This run uses the IHP SG13G2 PDK with a modified .lib file. The gates' delay, capacitance and power values were changed, so the results differ from those of the original IHP SG13G2. The other PDK files (.lef, .gds, wire RC) are unchanged.

==> src/rtl/multicycle_ctrl.sv <==
// Multi-cycle control unit for the reduced RISC-V core: fetch handshake, decode,
// ALU/memory sequencing, branch resolution from the ALU inequality flag, retire counting.
module multicycle_ctrl #(
  parameter int unsigned DATA_WIDTH = 32
) (
  input  logic                  clk,
  input  logic                  rst,
  input  logic [DATA_WIDTH-1:0] instr,
  input  logic                  instr_valid,
  input  logic                  EQ,
  input  logic                  mem_ack,
  output logic                  instr_req,
  output logic                  IRwrite,
  output logic [2:0]            ALUctrl,
  output logic                  ALUsrc,
  output logic [1:0]            ImmSrc,
  output logic                  mem_req,
  output logic                  mem_we,
  output logic                  ResultSrc,
  output logic                  RegWrite,
  output logic                  PCwrite,
  output logic                  PCsrc,
  output logic                  illegal,
  output logic [DATA_WIDTH-1:0] instret
);

  localparam int unsigned OPC_W = 7;
  localparam int unsigned F3_W  = 3;

  localparam logic [OPC_W-1:0] OPC_OP     = 7'b0110011;
  localparam logic [OPC_W-1:0] OPC_OPIMM  = 7'b0010011;
  localparam logic [OPC_W-1:0] OPC_LOAD   = 7'b0000011;
  localparam logic [OPC_W-1:0] OPC_STORE  = 7'b0100011;
  localparam logic [OPC_W-1:0] OPC_BRANCH = 7'b1100011;

  localparam logic [F3_W-1:0] F3_ADD = 3'b000;
  localparam logic [F3_W-1:0] F3_SLT = 3'b010;
  localparam logic [F3_W-1:0] F3_OR  = 3'b110;
  localparam logic [F3_W-1:0] F3_AND = 3'b111;
  localparam logic [F3_W-1:0] F3_W32 = 3'b010;
  localparam logic [F3_W-1:0] F3_BEQ = 3'b000;
  localparam logic [F3_W-1:0] F3_BNE = 3'b001;

  localparam logic [2:0] ALU_ADD = 3'b000;
  localparam logic [2:0] ALU_SUB = 3'b001;
  localparam logic [2:0] ALU_AND = 3'b010;
  localparam logic [2:0] ALU_OR  = 3'b011;
  localparam logic [2:0] ALU_SLT = 3'b101;

  localparam logic [1:0] IMM_I = 2'b00;
  localparam logic [1:0] IMM_S = 2'b01;
  localparam logic [1:0] IMM_B = 2'b10;

  typedef enum logic [2:0] {
    IDLE, FETCH, DECODE, EXECUTE, MEM, WB, HALT
  } state_t;

  // Only the decode fields of the instruction are kept; operands live in the datapath IR.
  typedef struct packed {
    logic              f7b5;
    logic [F3_W-1:0]   funct3;
    logic [OPC_W-1:0]  opcode;
  } ir_t;

  state_t     state, state_n;
  ir_t        ir_q;
  logic       legal_c, is_load_c, is_store_c, is_branch_c;
  logic [2:0] alu_op_c;
  logic       alu_src_c;
  logic [1:0] imm_src_c;
  logic       set_illegal_c, retire_c;
  logic       unused_instr;

  assign unused_instr = ^instr;

  function automatic logic [2:0] f3_to_alu(input logic [F3_W-1:0] f3, input logic sub);
    case (f3)
      F3_ADD:  return sub ? ALU_SUB : ALU_ADD;
      F3_AND:  return ALU_AND;
      F3_OR:   return ALU_OR;
      F3_SLT:  return ALU_SLT;
      default: return ALU_ADD;
    endcase
  endfunction

  // Instruction decode from the latched IR fields
  always_comb begin
    legal_c   = 1'b0;
    alu_op_c  = ALU_ADD;
    alu_src_c = 1'b1;
    imm_src_c = IMM_I;
    case (ir_q.opcode)
      OPC_OP: begin
        legal_c   = ir_q.funct3 inside {F3_ADD, F3_AND, F3_OR, F3_SLT};
        alu_op_c  = f3_to_alu(ir_q.funct3, ir_q.f7b5);
        alu_src_c = 1'b0;
      end
      OPC_OPIMM: begin
        legal_c  = ir_q.funct3 inside {F3_ADD, F3_AND, F3_OR, F3_SLT};
        alu_op_c = f3_to_alu(ir_q.funct3, 1'b0);
      end
      OPC_LOAD:  legal_c = (ir_q.funct3 == F3_W32);
      OPC_STORE: begin
        legal_c   = (ir_q.funct3 == F3_W32);
        imm_src_c = IMM_S;
      end
      OPC_BRANCH: begin
        legal_c   = ir_q.funct3 inside {F3_BEQ, F3_BNE};
        alu_op_c  = ALU_SUB;
        alu_src_c = 1'b0;
        imm_src_c = IMM_B;
      end
      default: legal_c = 1'b0;
    endcase
  end

  assign is_load_c   = (ir_q.opcode == OPC_LOAD);
  assign is_store_c  = (ir_q.opcode == OPC_STORE);
  assign is_branch_c = (ir_q.opcode == OPC_BRANCH);

  // Next state and control outputs
  always_comb begin
    state_n       = state;
    instr_req     = 1'b0;
    IRwrite       = 1'b0;
    ALUctrl       = ALU_ADD;
    ALUsrc        = 1'b0;
    ImmSrc        = IMM_I;
    mem_req       = 1'b0;
    mem_we        = 1'b0;
    ResultSrc     = 1'b0;
    RegWrite      = 1'b0;
    PCwrite       = 1'b0;
    PCsrc         = 1'b0;
    set_illegal_c = 1'b0;
    retire_c      = 1'b0;
    case (state)
      IDLE: state_n = FETCH;
      FETCH: begin
        instr_req = 1'b1;
        if (instr_valid) begin
          IRwrite = 1'b1;
          state_n = DECODE;
        end
      end
      DECODE: begin
        set_illegal_c = !legal_c;
        state_n       = legal_c ? EXECUTE : HALT;
      end
      EXECUTE: begin
        ALUctrl = alu_op_c;
        ALUsrc  = alu_src_c;
        ImmSrc  = imm_src_c;
        if (is_load_c || is_store_c) begin
          state_n = MEM;
        end else if (is_branch_c) begin
          // EQ is high when operands differ: bne takes on EQ, beq on !EQ
          PCwrite  = 1'b1;
          PCsrc    = (ir_q.funct3 == F3_BNE) ? EQ : !EQ;
          retire_c = 1'b1;
          state_n  = FETCH;
        end else begin
          state_n = WB;
        end
      end
      MEM: begin
        mem_req = 1'b1;
        mem_we  = is_store_c;
        ALUctrl = alu_op_c;
        ALUsrc  = alu_src_c;
        ImmSrc  = imm_src_c;
        if (mem_ack) begin
          if (is_store_c) begin
            PCwrite  = 1'b1;
            retire_c = 1'b1;
            state_n  = FETCH;
          end else begin
            state_n = WB;
          end
        end
      end
      WB: begin
        RegWrite  = 1'b1;
        ResultSrc = is_load_c;
        PCwrite   = 1'b1;
        retire_c  = 1'b1;
        state_n   = FETCH;
      end
      HALT:    state_n = HALT;
      default: state_n = IDLE;
    endcase
  end

  // State, IR fields, sticky illegal flag and retire counter
  always_ff @(posedge clk or negedge rst) begin
    if (!rst) begin
      state   <= IDLE;
      ir_q    <= '0;
      illegal <= 1'b0;
      instret <= '0;
    end else begin
      state <= state_n;
      if (IRwrite) ir_q <= ir_t'{f7b5: instr[30], funct3: instr[14:12], opcode: instr[6:0]};
      if (set_illegal_c) illegal <= 1'b1;
      if (retire_c) instret <= instret + DATA_WIDTH'(1);
    end
  end

endmodule

==> config.mk <==
export PLATFORM = ihp-sg13g2
export DESIGN_NAME = multicycle_ctrl
export DESIGN_NICKNAME = d
export VERILOG_FILES = /design/src/rtl/multicycle_ctrl.sv
export SDC_FILE = /design/constraint.sdc
export NUM_CORES = 1
export LEC_CHECK = 0
export BUFFER_PORTS_ARGS = -buffer_cell sg13g2_buf_4
export CAP_MARGIN = 20
export CORE_MARGIN = 35
export CORE_UTILIZATION = 55
export DETAILED_ROUTE_END_ITERATION = 6
export LIB_FILES = /design/modified/sg13g2_stdcell_typ_1p20V_25C.lib
export PLACE_DENSITY = 0.89
export SLEW_MARGIN = 25
export SYNTH_ARGS = -nofsm -noshare
export SYNTH_HDL_FRONTEND = slang
export SYNTH_SLANG_ARGS = --single-unit
==> constraint.sdc <==
create_clock -name clk -period 3.9 [get_ports clk]
set_input_delay 0.78 -clock clk [delete_from_list [all_inputs] [get_ports clk]]
set_output_delay 0.78 -clock clk [all_outputs]
set_load 0.03 [all_outputs]
==> ihp-sg13g2_excerpts/config.mk <==
# From ihp-sg13g2/config.mk (excerpt)
# A value set with ?= is a default, which the design's own settings replace.
export DONT_USE_CELLS += \
sg13g2_lgcp_1 \
sg13g2_sighold \
sg13g2_slgcp_1 \
sg13g2_dfrbp_2
export IO_PLACER_V ?= Metal2
export IO_PLACER_H ?= Metal3
export MIN_ROUTING_LAYER    ?= Metal2
export MAX_ROUTING_LAYER    ?= Metal5
==> ihp-sg13g2_excerpts/tech.lef <==
# From ihp-sg13g2/lef/sg13g2_tech.lef (excerpt)
LAYER Metal2
  TYPE ROUTING ;
  DIRECTION VERTICAL ;
  PITCH 0.48 ;
  WIDTH 0.20 ;
END Metal2
LAYER Metal3
  TYPE ROUTING ;
  DIRECTION HORIZONTAL ;
  PITCH 0.42 ;
  WIDTH 0.20 ;
END Metal3
LAYER Metal4
  TYPE ROUTING ;
  DIRECTION VERTICAL ;
  PITCH 0.48 ;
  WIDTH 0.20 ;
END Metal4
LAYER Metal5
  TYPE ROUTING ;
  DIRECTION HORIZONTAL ;
  PITCH 0.42 ;
  WIDTH 0.20 ;
END Metal5
# From ihp-sg13g2/lef/sg13g2_stdcell.lef (excerpt)
SITE CoreSite
  CLASS CORE ;
  SIZE 0.48 BY 3.78 ;
END CoreSite
==> ihp-sg13g2_excerpts/setRC.tcl <==
# From ihp-sg13g2/setRC.tcl (excerpt)
# kohm/um and pF/um, for estimates until the routed wires are extracted.
set_layer_rc -layer Metal2 -resistance 2.53519E-03 -capacitance 1.69121E-04
set_layer_rc -layer Metal3 -resistance 1.54329E-03 -capacitance 1.82832E-04
set_layer_rc -layer Metal4 -resistance 6.31424E-04 -capacitance 1.66454E-04
set_layer_rc -layer Metal5 -resistance 6.84051E-04 -capacitance 8.57431E-05
set_wire_rc -signal -resistance 2.07259E-03 -capacitance 1.73072E-04
set_wire_rc -clock -resistance 2.48603E-03 -capacitance 1.44812E-04
==> ihp-sg13g2_excerpts/modified/cells.lib <==
/* Modified .lib (not the original IHP SG13G2 values) */
/* Excerpt of the modified library that the flow read. It holds, for a selection of cell families,
   the type with the most instances after synthesis of run 1. Some cells of the worst setup path
   after layout of run 1 are included. Delay tables are given for some arcs of that path, cut to the
   rows and columns near its slews and loads. Where several tables fit an arc's edges, the slowest
   sets its delay; tables that set no delay on this path are left out. Further tables are examples,
   with their first few index points only. Other cells, attributes and tables are omitted. */
/* /design/modified/sg13g2_stdcell_typ_1p20V_25C.lib (modified) */
library (sg13g2_stdcell_typ_1p20V_25C) {
  delay_model : table_lookup;
  capacitive_load_unit (1,pf);
  leakage_power_unit : "1pW";
  time_unit : "1ns";
  voltage_unit : "1V";
  nom_voltage : 1.2;
  power_lut_template (POWER_7x7ds1) {
    variable_1 : input_transition_time;
    variable_2 : total_output_net_capacitance;
  }
  lu_table_template (TIMING_DELAY_7x7ds1) {
    variable_1 : input_net_transition;
    variable_2 : total_output_net_capacitance;
  }
  power_lut_template (passive_POWER_7x1ds1) {
    variable_1 : input_transition_time;
  }
  cell (sg13g2_a21oi_1) {
    area : 9.072;
    cell_leakage_power : 202.624;
    pin (Y) {
      direction : "output";
      function : "!((A1*A2)+B1)";
    }
    pin (A1) {
      direction : "input";
      capacitance : 0.00229058;
    }
    pin (A2) {
      direction : "input";
      capacitance : 0.00231761;
    }
    pin (B1) {
      direction : "input";
      capacitance : 0.0021875;
    }
  }
  cell (sg13g2_a221oi_1) {
    area : 14.5152;
    pin (Y) {
      direction : "output";
      function : "!((A1*A2)+(B1*B2)+C1)";
      timing () {
        related_pin : "B1";
        timing_sense : negative_unate;
        timing_type : combinational;
        when : "(A1 * !A2 * B2 * !C1)";
        cell_rise (TIMING_DELAY_7x7ds1) {
          index_1 ("0.0186, 0.0966");
          index_2 ("0.039, 0.0648");
          values ( \
            "0.576937, 0.879057", \
            "0.617256, 0.920198" \
          );
        }
      }
    }
    pin (A1) {
      direction : "input";
      capacitance : 0.00225458;
    }
    pin (A2) {
      direction : "input";
      capacitance : 0.00228188;
    }
    pin (B1) {
      direction : "input";
      capacitance : 0.00222264;
    }
    pin (B2) {
      direction : "input";
      capacitance : 0.00229565;
    }
    pin (C1) {
      direction : "input";
      capacitance : 0.00217048;
    }
  }
  cell (sg13g2_and4_1) {
    area : 14.5152;
    cell_leakage_power : 185.329;
    pin (X) {
      direction : "output";
      function : "(A*B*C*D)";
      timing () {
        related_pin : "A";
        timing_sense : positive_unate;
        timing_type : combinational;
        cell_rise (TIMING_DELAY_7x7ds1) {
          index_1 ("0.0186, 0.0966, 0.174");
          index_2 ("0.001, 0.0234, 0.039");
          values ( \
            "0.167261, 0.289075, 0.35606", \
            "0.211474, 0.334297, 0.401163", \
            "0.247585, 0.371756, 0.439067" \
          );
        }
      }
    }
    pin (A) {
      direction : "input";
      capacitance : 0.00225128;
    }
    pin (B) {
      direction : "input";
      capacitance : 0.002371;
    }
    pin (C) {
      direction : "input";
      capacitance : 0.00236663;
    }
    pin (D) {
      direction : "input";
      capacitance : 0.00237419;
    }
  }
  cell (sg13g2_buf_1) {
    area : 7.2576;
    cell_leakage_power : 178.714;
    pin (X) {
      direction : "output";
      function : "A";
    }
    pin (A) {
      direction : "input";
      capacitance : 0.00199178;
    }
  }
  cell (sg13g2_buf_4) {
    area : 14.5152;
    pin (X) {
      direction : "output";
      function : "A";
      timing () {
        related_pin : "A";
        timing_sense : positive_unate;
        timing_type : combinational;
        cell_fall (TIMING_DELAY_7x7ds1) {
          index_1 ("0.0966, 0.174, 0.3294");
          index_2 ("0.001, 0.0936");
          values ( \
            "0.123808, 0.204668", \
            "0.154411, 0.237858", \
            "0.197959, 0.287412" \
          );
        }
      }
    }
    pin (A) {
      direction : "input";
      capacitance : 0.00325789;
    }
  }
  cell (sg13g2_dfrbpq_1) {
    area : 48.9888;
    cell_leakage_power : 857.667;
    pin (Q) {
      direction : "output";
      function : "IQ";
      timing () {
        related_pin : "CLK";
        timing_sense : non_unate;
        timing_type : rising_edge;
        cell_rise (TIMING_DELAY_7x7ds1) {
          index_1 ("0.0186, 0.0966, 0.174");
          index_2 ("0.0234, 0.039");
          values ( \
            "0.39437, 0.471472", \
            "0.46227, 0.539579", \
            "0.507745, 0.585034" \
          );
        }
      }
    }
    pin (CLK) {
      direction : "input";
      capacitance : 0.00232653;
      internal_power () {
        rise_power (passive_POWER_7x1ds1) {
          index_1 ("0.0186, 0.0966");
          values ( \
            "0.00894791, 0.00863501" \
          );
        }
      }
    }
    pin (D) {
      direction : "input";
      capacitance : 0.00119248;
    }
    pin (RESET_B) {
      direction : "input";
      capacitance : 0.00427279;
    }
    ff (IQ,IQN) {
      clear : "RESET_B'";
      clocked_on : "CLK";
      next_state : "D";
    }
  }
  cell (sg13g2_inv_1) {
    area : 5.4432;
    cell_leakage_power : 68.6735;
    pin (Y) {
      direction : "output";
      function : "!(A)";
      timing () {
        related_pin : "A";
        timing_sense : negative_unate;
        timing_type : combinational;
        cell_fall (TIMING_DELAY_7x7ds1) {
          index_1 ("0.6408, 1.263, 2.5074");
          index_2 ("0.001, 0.0234");
          values ( \
            "0.15605, 0.525594", \
            "0.202079, 0.7228", \
            "0.26192, 0.979999" \
          );
        }
      }
    }
    pin (A) {
      direction : "input";
      capacitance : 0.00275275;
    }
  }
  cell (sg13g2_mux2_1) {
    area : 18.144;
    cell_leakage_power : 224.168;
    pin (X) {
      direction : "output";
      function : "(!S*A0)+(S*A1)";
      timing () {
        related_pin : "A0";
        timing_sense : positive_unate;
        timing_type : combinational;
        cell_rise (TIMING_DELAY_7x7ds1) {
          index_1 ("0.0186, 0.0966, 0.174");
          index_2 ("0.001, 0.0234, 0.039");
          values ( \
            "0.0972031, 0.184091, 0.238706", \
            "0.140898, 0.228195, 0.282929", \
            "0.170631, 0.259027, 0.313937" \
          );
        }
      }
      internal_power () {
        related_pin : "S";
        rise_power (POWER_7x7ds1) {
          index_1 ("0.0186, 0.0966");
          index_2 ("0.001, 0.0234, 0.039");
          values ( \
            "0.0117998, 0.0122946, 0.0123303", \
            "0.0116811, 0.0121507, 0.0122267" \
          );
        }
      }
    }
    pin (A0) {
      direction : "input";
      capacitance : 0.00255811;
    }
    pin (A1) {
      direction : "input";
      capacitance : 0.00265384;
    }
    pin (S) {
      direction : "input";
      capacitance : 0.00464629;
    }
  }
  cell (sg13g2_nand2_1) {
    area : 7.2576;
    cell_leakage_power : 115.369;
    pin (Y) {
      direction : "output";
      function : "!(A*B)";
    }
    pin (A) {
      direction : "input";
      capacitance : 0.00216445;
    }
    pin (B) {
      direction : "input";
      capacitance : 0.00223359;
    }
  }
  cell (sg13g2_nand2b_1) {
    area : 9.072;
    pin (Y) {
      direction : "output";
      function : "!(!A_N*B)";
      timing () {
        related_pin : "A_N";
        timing_sense : positive_unate;
        timing_type : combinational;
        cell_rise (TIMING_DELAY_7x7ds1) {
          index_1 ("0.174, 0.3294, 0.6408");
          index_2 ("0.001, 0.0234");
          values ( \
            "0.182072, 0.29604", \
            "0.232753, 0.350552", \
            "0.301232, 0.429631" \
          );
        }
      }
    }
    pin (A_N) {
      direction : "input";
      capacitance : 0.00168163;
    }
    pin (B) {
      direction : "input";
      capacitance : 0.00226903;
    }
  }
  cell (sg13g2_nor2_1) {
    area : 7.2576;
    cell_leakage_power : 111.117;
    pin (Y) {
      direction : "output";
      function : "!(A+B)";
    }
    pin (A) {
      direction : "input";
      capacitance : 0.00264539;
    }
    pin (B) {
      direction : "input";
      capacitance : 0.00253958;
    }
  }
  cell (sg13g2_nor4_1) {
    area : 10.8864;
    pin (Y) {
      direction : "output";
      function : "!(A+B+C+D)";
      timing () {
        related_pin : "C";
        timing_sense : negative_unate;
        timing_type : combinational;
        cell_fall (TIMING_DELAY_7x7ds1) {
          index_1 ("0.0186, 0.0966, 0.174");
          index_2 ("0.001, 0.0234");
          values ( \
            "0.0297909, 0.0821768", \
            "0.0603683, 0.130394", \
            "0.0777833, 0.167313" \
          );
        }
      }
    }
    pin (A) {
      direction : "input";
      capacitance : 0.00259847;
    }
    pin (B) {
      direction : "input";
      capacitance : 0.00261261;
    }
    pin (C) {
      direction : "input";
      capacitance : 0.00258593;
    }
    pin (D) {
      direction : "input";
      capacitance : 0.00246435;
    }
  }
  cell (sg13g2_o21ai_1) {
    area : 9.072;
    cell_leakage_power : 110.177;
    pin (Y) {
      direction : "output";
      function : "!((A1+A2)*B1)";
      timing () {
        related_pin : "A1";
        timing_sense : negative_unate;
        timing_type : combinational;
        cell_rise (TIMING_DELAY_7x7ds1) {
          index_1 ("0.0186, 0.0966");
          index_2 ("0.001, 0.0234, 0.039");
          values ( \
            "0.104273, 0.348858, 0.516335", \
            "0.148743, 0.39941, 0.567328" \
          );
        }
      }
    }
    pin (A1) {
      direction : "input";
      capacitance : 0.00340527;
    }
    pin (A2) {
      direction : "input";
      capacitance : 0.00337401;
    }
    pin (B1) {
      direction : "input";
      capacitance : 0.00324173;
    }
  }
  cell (sg13g2_or2_1) {
    area : 9.072;
    cell_leakage_power : 112.597;
    pin (X) {
      direction : "output";
      function : "(A+B)";
      timing () {
        related_pin : "A";
        timing_sense : positive_unate;
        timing_type : combinational;
        cell_rise (TIMING_DELAY_7x7ds1) {
          index_1 ("0.0186, 0.0966, 0.174");
          index_2 ("0.001, 0.0234");
          values ( \
            "0.0687674, 0.149256", \
            "0.114107, 0.195234", \
            "0.143346, 0.225534" \
          );
        }
      }
    }
    pin (A) {
      direction : "input";
      capacitance : 0.00239469;
    }
    pin (B) {
      direction : "input";
      capacitance : 0.00222821;
    }
  }
  cell (sg13g2_xor2_1) {
    area : 14.5152;
    cell_leakage_power : 182.969;
    pin (X) {
      direction : "output";
      function : "(A^B)";
      timing () {
        related_pin : "A";
        timing_sense : non_unate;
        timing_type : combinational;
        cell_rise (TIMING_DELAY_7x7ds1) {
          index_1 ("0.0186, 0.0966, 0.174");
          index_2 ("0.001, 0.0234, 0.039");
          values ( \
            "0.073995, 0.24024, 0.354102", \
            "0.110048, 0.281946, 0.396178", \
            "0.132111, 0.317054, 0.432242" \
          );
        }
      }
      internal_power () {
        related_pin : "B";
        rise_power (POWER_7x7ds1) {
          index_1 ("0.0186, 0.0966");
          index_2 ("0.001, 0.0234");
          values ( \
            "0.00749577, 0.00705409", \
            "0.00676067, 0.00670211" \
          );
        }
      }
    }
    pin (A) {
      direction : "input";
      capacitance : 0.00608999;
    }
    pin (B) {
      direction : "input";
      capacitance : 0.00544375;
    }
  }
}
(results with the modified .lib)
The excerpt's cells in the synthesized netlist of run 1
{"cell": "dfrbpq_1", "n": 47, "total_area_um2": 2302.5}
{"cell": "xor2_1", "n": 19, "total_area_um2": 275.8}
{"cell": "nor2_1", "n": 19, "total_area_um2": 137.9}
{"cell": "inv_1", "n": 16, "total_area_um2": 87.1}
{"cell": "nand2_1", "n": 15, "total_area_um2": 108.9}
{"cell": "nor4_1", "n": 14, "total_area_um2": 152.4}
{"cell": "mux2_1", "n": 10, "total_area_um2": 181.4}
{"cell": "nand2b_1", "n": 8, "total_area_um2": 72.6}
{"cell": "buf_1", "n": 7, "total_area_um2": 50.8}
{"cell": "a21oi_1", "n": 5, "total_area_um2": 45.4}
{"cell": "o21ai_1", "n": 5, "total_area_um2": 45.4}
{"cell": "and4_1", "n": 4, "total_area_um2": 58.1}
{"cell": "or2_1", "n": 2, "total_area_um2": 18.1}
{"cell": "a221oi_1", "n": 1, "total_area_um2": 14.5}
{"cell": "buf_4", "n": 1, "total_area_um2": 14.5}
{"cell": "other types (13)", "n": 62, "total_area_um2": 698.5}
{"cell": "all cells", "n": 235, "total_area_um2": 4263.8}

Slew, load and delay along the final worst setup path of run 1
With extracted wires. A load is pins plus wire; the timer also models wire resistance, so a delay can differ from the table's value at that load.
{"block": "layout_path_start", "kind": "register -> output", "launch_clock_arrival_ns": 0.2838}
{"cell": "dfrbpq_1", "arc": "CLK to Q", "edges": "rise to rise", "wire_delay_in_ns": 0.0000, "input_transition_ns": 0.0496, "fanout": 8, "output_load_pF": 0.0314, "cell_delay_ns": 0.4608}
{"cell": "nand2b_1", "arc": "A_N to Y", "edges": "rise to rise", "wire_delay_in_ns": 0.0005, "input_transition_ns": 0.2367, "fanout": 3, "output_load_pF": 0.0113, "cell_delay_ns": 0.2554}
{"cell": "nor4_1", "arc": "C to Y", "edges": "rise to fall", "wire_delay_in_ns": 0.0001, "input_transition_ns": 0.1421, "fanout": 2, "output_load_pF": 0.0062, "cell_delay_ns": 0.0894}
{"cell": "a221oi_1", "arc": "B1 to Y", "edges": "fall to rise", "wire_delay_in_ns": 0.0000, "input_transition_ns": 0.0645, "fanout": 7, "output_load_pF": 0.0400, "cell_delay_ns": 0.6116}
{"cell": "inv_1", "arc": "A to Y", "edges": "rise to fall", "wire_delay_in_ns": 0.0011, "input_transition_ns": 0.7255, "fanout": 1, "output_load_pF": 0.0042, "cell_delay_ns": 0.2171}
{"cell": "buf_4", "arc": "A to X", "edges": "fall to fall", "wire_delay_in_ns": 0.0000, "input_transition_ns": 0.1998, "fanout": 1, "output_load_pF": 0.0361, "cell_delay_ns": 0.1932}
{"block": "layout_path_end", "arrival_ns": 2.1141, "t_required_ns": 3.1200, "setup_slack_ns": 1.0059}

(results with the modified .lib)
==> results of run 1 <==
[layer usage]
metal,GRT usage [%],share of wire (%),up-vias
Metal5,0,0,-
Metal4,0,0.85,0
Metal3,7.20,40,17
Metal2,13.1,59,865
Metal1,-,-,995
[area by class of cell]
cell class	instances	area share, %
multi-input cells	164	33.9
flip-flops and latches	47	43.1
repair buffers	76	18.8
inverters	16	1.63
clock buffers	10	2.62
[worst max-delay path: stages, from the launching register on]
cell	delay [ns]
dfrbpq_1	0.46
nand2b_1	0.26
nor4_1	0.09
a221oi_1	0.61
inv_1	0.22
buf_4	0.19
[registers in the layout, summed over array words and instances, names as in the netlist]
name and flops:
instret 32, illegal 1, state 3, ir_q 11
[stage by stage]
step | util, % | cells | hold slack (ns) | total power, mW
floorplan | - | 235 | 0.485 | 0.965
global placement | 71.2 | 303 | 0.467 | 1.11
detailed placement | 71.2 | 303 | 0.490 | 1.12
CTS | 73.1 | 313 | 0.515 | 1.29
global route | 73.1 | 313 | 0.535 | 1.35
finish | 73.1 | 313 | 0.510 | 1.28
[logic make-up after synthesis]
family,count (synthesis),synth area share [%]
XOR/XNOR,34,11.6
buffers and inverters,24,3.57
AND/OR/NAND/NOR,104,22.7
flip-flops,47,54.0
AO/OA/AOI/OAI,16,3.87
multiplexers,10,4.26
[power breakdown]
group	internal, mW	total (mW)	switching, mW
combinational	0.210	0.407	0.198
clock	0.0881	0.175	0.0863
sequential	0.631	0.702	0.0707
[worst min-delay path by stage]
| stage | from | slack [ns] | endpoint |
|---|---|---|---|
| after floorplan | ir_q[1] | 0.48 | ir_q[1] |
| after global placement | instret[31] | 0.47 | instret[31] |
| after detailed placement | instret[5] | 0.49 | instret[5] |
| after CTS | instret[5] | 0.52 | instret[5] |
| after global routing | instret[17] | 0.53 | instret[17] |
| final | instret[17] | 0.51 | instret[17] |
[cells in the final DEF (no fill, tap or decap), drive strengths merged, types with 6 or more instances in the layout]
cell	Yosys	layout
nor4	15	15
nand2	15	15
xnor2	15	15
nor2	20	20
nor3	16	16
xor2	19	19
buf	8	86
dfrbpq	47	47
nor2b	6	6
mux2	10	10
nand2b	8	8
inv	16	16
==> out/results.txt, run 1 <==
Cell Area, Synth = 4260 um2
Fillers = 329
crit path from = ir_q[4]
Place WS = 0.999 ns
syn_nets = 272
top-count cell post-synth = dfrbpq_1
Hold Path Depth = 1
hold crit path type = reg -> reg
overall via count from detail_route = 1877
Detailed Route WL = 8920 um
WS Path Type = reg -> out
CTS tree = built
Tmin final = 2.89 ns
Yosys reg bits = 47
Worst Path Required = 3.12 ns
first-pass GRT wire length = 13400 um
Metal2 WL = 5260 um
die area = 25000 um2
Final #Nets = 351
Critical Path Source Type = flip-flop
FF-to-FF Start = ir_q[4]
clock root cell = buf_4
Register Area = 2300 um2
area share of the largest cell type after synthesis = 54.0%
Placer Congestion = 0.516
share of cells above drive strength 1 = 23.6%
Worst Tran Pin Value = 0.725 ns
Std-Cell Rows = 22
Post-synth top cells = dfrbpq_1 (47), nor2_1 (19), xor2_1 (19)
status = complete, no violations
pin count of the biggest net entering global routing = 9
Final Instance Area = 5340 um2
Final WS setup = 1.01 ns
Die Wd = 158 um
Port Buffers = 62
RR Endpoint = instret[20]
Crit. End Element = primary output
diode count = 0
Synth cell types = 28
Final Hold Viols = 0
Power Dens Cells = 240 nW/um2
endpoints failing setup = 0
vias in the first global route = 1932
Reg clk slew, reported paths = 0.05 ns
Clock Skew = 0.00680 ns
DR WL Metal4 = 76 um
RSZ-0062 raised after global routing = false
CTS Hold Bufs = 0
tapcell count = 0
setup bufs post-CTS = 0
Final ANT Viol Nets = 0
DR iter-0 viols = 94
post_cts resized = 0
Initial Utilization = 58.4%
worst skew pair latency = 0.29 ns
IO Count = 84
DR vias/cell = 6.00
reg-to-reg setup timing slack = 1.21 ns
clk sinks = 47
WP data arrival = 2.11 ns
gr ovfl total = 0
Tcrit/Tclk final = 74.2%
Post-DP Area = 5200 um2
DRC = 0
DP HPWL = 7440 um
core box area = 7300 um2
Slew headroom = 71.1%
Final TNS setup = 0 ns
DR WL/cell = 28.5 um
Final Max Tran Viols = 0
Area growth syn-to-layout = 25.2%
worst-path maximum fanout = 8
Main synth FF type = dfrbpq_1
cell taking the most area after synthesis = dfrbpq_1
initial antenna violation count = 0
Leak = 243 nW
register area share after synthesis = 54.0%
synth warn = 1
Reg2Reg Depth = 8
Peak VDD IR = 1.90 mV
H-tree depth = 3
multi-input combinational cell area = 1810 um2
CTS buffer count = 9
DR pass1 iterations = 4
clock buffer depth = 2
die span in y = 158 um
Metal3 wire length = 3590 um
mean post-synth cell area = 18.1 um2
pins over their fanout limit = 0
Max Cap Viol = 0
FMAX = 346 MHz
leading post-synthesis cells by cell area = dfrbpq_1 (54%), xor2_1 (6.5%), xnor2_1 (5.1%)
Tot GR Track Use = 4.93%
Mapped Cells = 235
CP endpoint = PCwrite
(Power assumes the default switching activity.)
==> run 2, diff against run 1 <==
--- a/config.mk
+++ b/config.mk
@@ -8,10 +8,10 @@
 export BUFFER_PORTS_ARGS = -buffer_cell sg13g2_buf_4
 export CAP_MARGIN = 20
 export CORE_MARGIN = 35
-export CORE_UTILIZATION = 55
+export CORE_UTILIZATION = 47
 export DETAILED_ROUTE_END_ITERATION = 6
 export LIB_FILES = /design/modified/sg13g2_stdcell_typ_1p20V_25C.lib
-export PLACE_DENSITY = 0.89
+export PLACE_DENSITY = 0.81
 export SLEW_MARGIN = 25
 export SYNTH_ARGS = -nofsm -noshare
 export SYNTH_HDL_FRONTEND = slang
==> constraint.sdc (replaced) <==
create_clock -name clk -period 2.48 [get_ports clk]
set_input_delay 0.496 -clock clk [delete_from_list [all_inputs] [get_ports clk]]
set_output_delay 0.496 -clock clk [all_outputs]
set_load 0.03 [all_outputs]
(results with the modified .lib)
==> out/results.txt, run 2 (synthesis gave the netlist of run 1 again) <==
status = complete, no violations (unchanged)
tapcell count = 0 (unchanged)
hold crit path type = in -> reg (was reg -> reg)
WS Path Type = reg -> out (unchanged)
first-pass GRT wire length = 13300 um (was 13400 um)
Levels on crit path = 6 (was 5)
Buf+Inv Stages, Crit Path = 3 (was 2)
Crit-path slowest cell = dfrbpq_1 (was a221oi_1)
DP HPWL = 7450 um (was 7440 um)
share of cells above drive strength 1 = 24.2% (was 23.6%)
initial antenna violation count = 0 (unchanged)
worst-path maximum fanout = 8 (unchanged)
CP endpoint = PCwrite (unchanged)
CTS buffer count = 9 (unchanged)
Sw Pwr = 563 uW (was 355 uW)
clock root cell = buf_4 (unchanged)
Critical Path Source Type = flip-flop (unchanged)
Max Cap Viol = 0 (unchanged)
Area growth syn-to-layout = 26.3% (was 25.2%)
IO Count = 84 (unchanged)
RR Endpoint = instret[30] (was instret[20])
Worst Tran Pin Value = 0.448 ns (was 0.725 ns)
max FFs per register = 32 (unchanged)
Final ANT Viol Nets = 0 (unchanged)
Top reg by flops = instret (unchanged)
Initial Utilization = 49.5% (was 58.4%)
Tmin final = 2.33 ns
Tcrit/Tclk final = 93.9%
Worst Path Required = 1.98 ns (was 3.12 ns)
largest registers = instret x32, ir_q x11, state x3 (unchanged)
CTS tree = built (unchanged)
reg-to-reg setup timing slack = 0.26 ns (was 1.21 ns)
Std-Cell Rows = 24 (was 22)
combinational power share = 32.2% (was 31.7%)
Crit path largest cell delay = 0.48 ns (was 0.61 ns)
Reg power frac = 54.1% (was 54.7%)
Peak VDD IR = 4.25 mV (was 1.90 mV)
Register Area = 2300 um2 (about the same)
Net Sw Frac = 27.6% (about the same)
most common cell after layout, fill and taps aside = buf_4 (unchanged)
Clock Skew = 0.00985 ns (was 0.00680 ns)
crit path from = ir_q[5] (was ir_q[4])
Reg2Reg Depth = 8 (unchanged)
die span in y = 165 um (was 158 um)
Final Hold Viols = 0 (unchanged)
clock buffer depth = 2 (unchanged)
Crit. End Element = primary output (unchanged)
vias in the first global route = 1920 (was 1932)
pins over their fanout limit = 0 (unchanged)
Leak = 363 nW (was 243 nW)
Power Dens Cells = 378 nW/um2 (was 240 nW/um2)
Final #Nets = 356 (was 351)
critical-path cell list = nand3b_1 -> nor3_1 -> a221oi_1 -> buf_2 -> inv_1 -> buf_4 (was nand2b_1 -> nor4_1 -> a221oi_1 -> inv_1 -> buf_4)
Tot GR Track Use = 4.49% (was 4.93%)
commonest non-fill, non-tap cells in the layout = buf_4 (71), dfrbpq_1 (46), nor2_1 (19), xor2_1 (19), buf_1 (18) (was buf_4 (71), dfrbpq_1 (47), nor2_1 (19), xor2_1 (19))
worst skew pair latency = 0.28 ns (was 0.29 ns)
WP data arrival = 1.83 ns (was 2.11 ns)
Power Total = 2.04 mW (was 1.28 mW)
diode count = 0 (unchanged)
Finished Layout Cells = 318 (was 313)
gr ovfl total = 0 (unchanged)
Reg clk slew, reported paths = 0.06 ns (was 0.05 ns)
pin count of the biggest net entering global routing = 9 (unchanged)
Port Buffers = 62 (unchanged)
Int Power = 1.47 mW (was 929 uW)
endpoints failing setup = 0 (unchanged)
H-tree depth = 3 (unchanged)
overall via count from detail_route = 1861 (was 1877)
Placer Congestion = 0.523 (was 0.516)
Fillers = 447 (was 329)
FMAX = 430 MHz
FF-to-FF Start = ir_q[5] (was ir_q[4])
Placed Cells = 306 (was 303)
DR WL/cell = 28.2 um (was 28.5 um)
DR pass1 iterations = 4 (unchanged)
clock power share = 13.6% (about the same)
core box area = 8620 um2 (was 7300 um2)
Detailed Route WL = 8950 um (was 8920 um)
DRC = 0 (unchanged)
die area = 27300 um2 (was 25000 um2)
multi-input combinational cell area = 1810 um2 (about the same)
DR vias/cell = 5.85 (was 6.00)
Crit path max-delay family = flip-flops (was compound AO/OA/AOI/OAI gates)
Final Max Tran Viols = 0 (unchanged)
clk sinks = 47 (unchanged)
Die Wd = 165 um (was 158 um)
DR iter-0 viols = 109 (was 94)
Slew headroom = 82.1% (was 71.1%)
==> run 2: routing by layer <==
| metal | up-vias | routed length [um] | global-route usage [%] |
|---|---|---|---|
| Metal1 | 1003 | - | - |
| Metal2 | 844 | 5150 | 11.7 |
| Metal3 | 14 | 3760 | 6.77 |
| Metal4 | 0 | 39 | 0 |
| Metal5 | - | 0 | 0 |
==> run 2: cell type report <==
type	count	area share, %
timing repair buffer	81	19.3
inverter	16	1.62
multi-input combinational	164	33.7
clock buffer	10	2.59
sequential	47	42.8
==> run 2: timing repair <==
| item | in CTS | in global routing |
|---|---|---|
| resized for setup | 0 | 2 |
| hold buffers | 0 | 0 |
| endpoints found under the setup margin | 0 | 4 |
| setup buffers | 0 | 2 |
==> run 2: power groups by stage <==
stage	Combinational (mW)	Clock, mW	Sequential, mW
floorplan	0.397	0	1.12
global placement	0.635	0	1.11
detailed placement	0.648	0	1.12
CTS	0.650	0.289	1.10
global route	0.713	0.314	1.12
finish	0.656	0.277	1.10
==> run 2: stage by stage <==
step	hold WS (ns)	worst slack (ns)	area (um2)	util [%]	TNS, ns
floorplan	0.485	0.361	4260	-	0
global placement	0.466	0.360	5220	60.6	0
detailed placement	0.479	0.270	5220	60.6	0
CTS	0.459	0.151	5360	62.2	0
global route	0.439	-0.0436	5390	62.5	-0.0436
finish	0.469	0.152	5390	62.5	0
==> run 2: worst min path at each step <==
stage / from / end / cells past startpoint
3_5_place_dp: illegal / illegal / 1
2_1_floorplan: ir_q[1] / ir_q[1] / 1
3_3_place_gp: instret[31] / instret[31] / 1
4_1_cts: instr[6] / ir_q[6] / 2
5_1_grt: instr[5] / ir_q[5] / 2
6_report: instr[6] / ir_q[6] / 2
==> run 2: worst reg2reg max path, stage delays in order (launching register included) <==
cell and delay (ns):
dfrbpq_1 0.48, nand3b_1 0.29, nor3_1 0.19, a221oi_1 0.16, buf_2 0.18, buf_1 0.15, buf_1 0.15, nor4_1 0.22
xor2_1 0.18
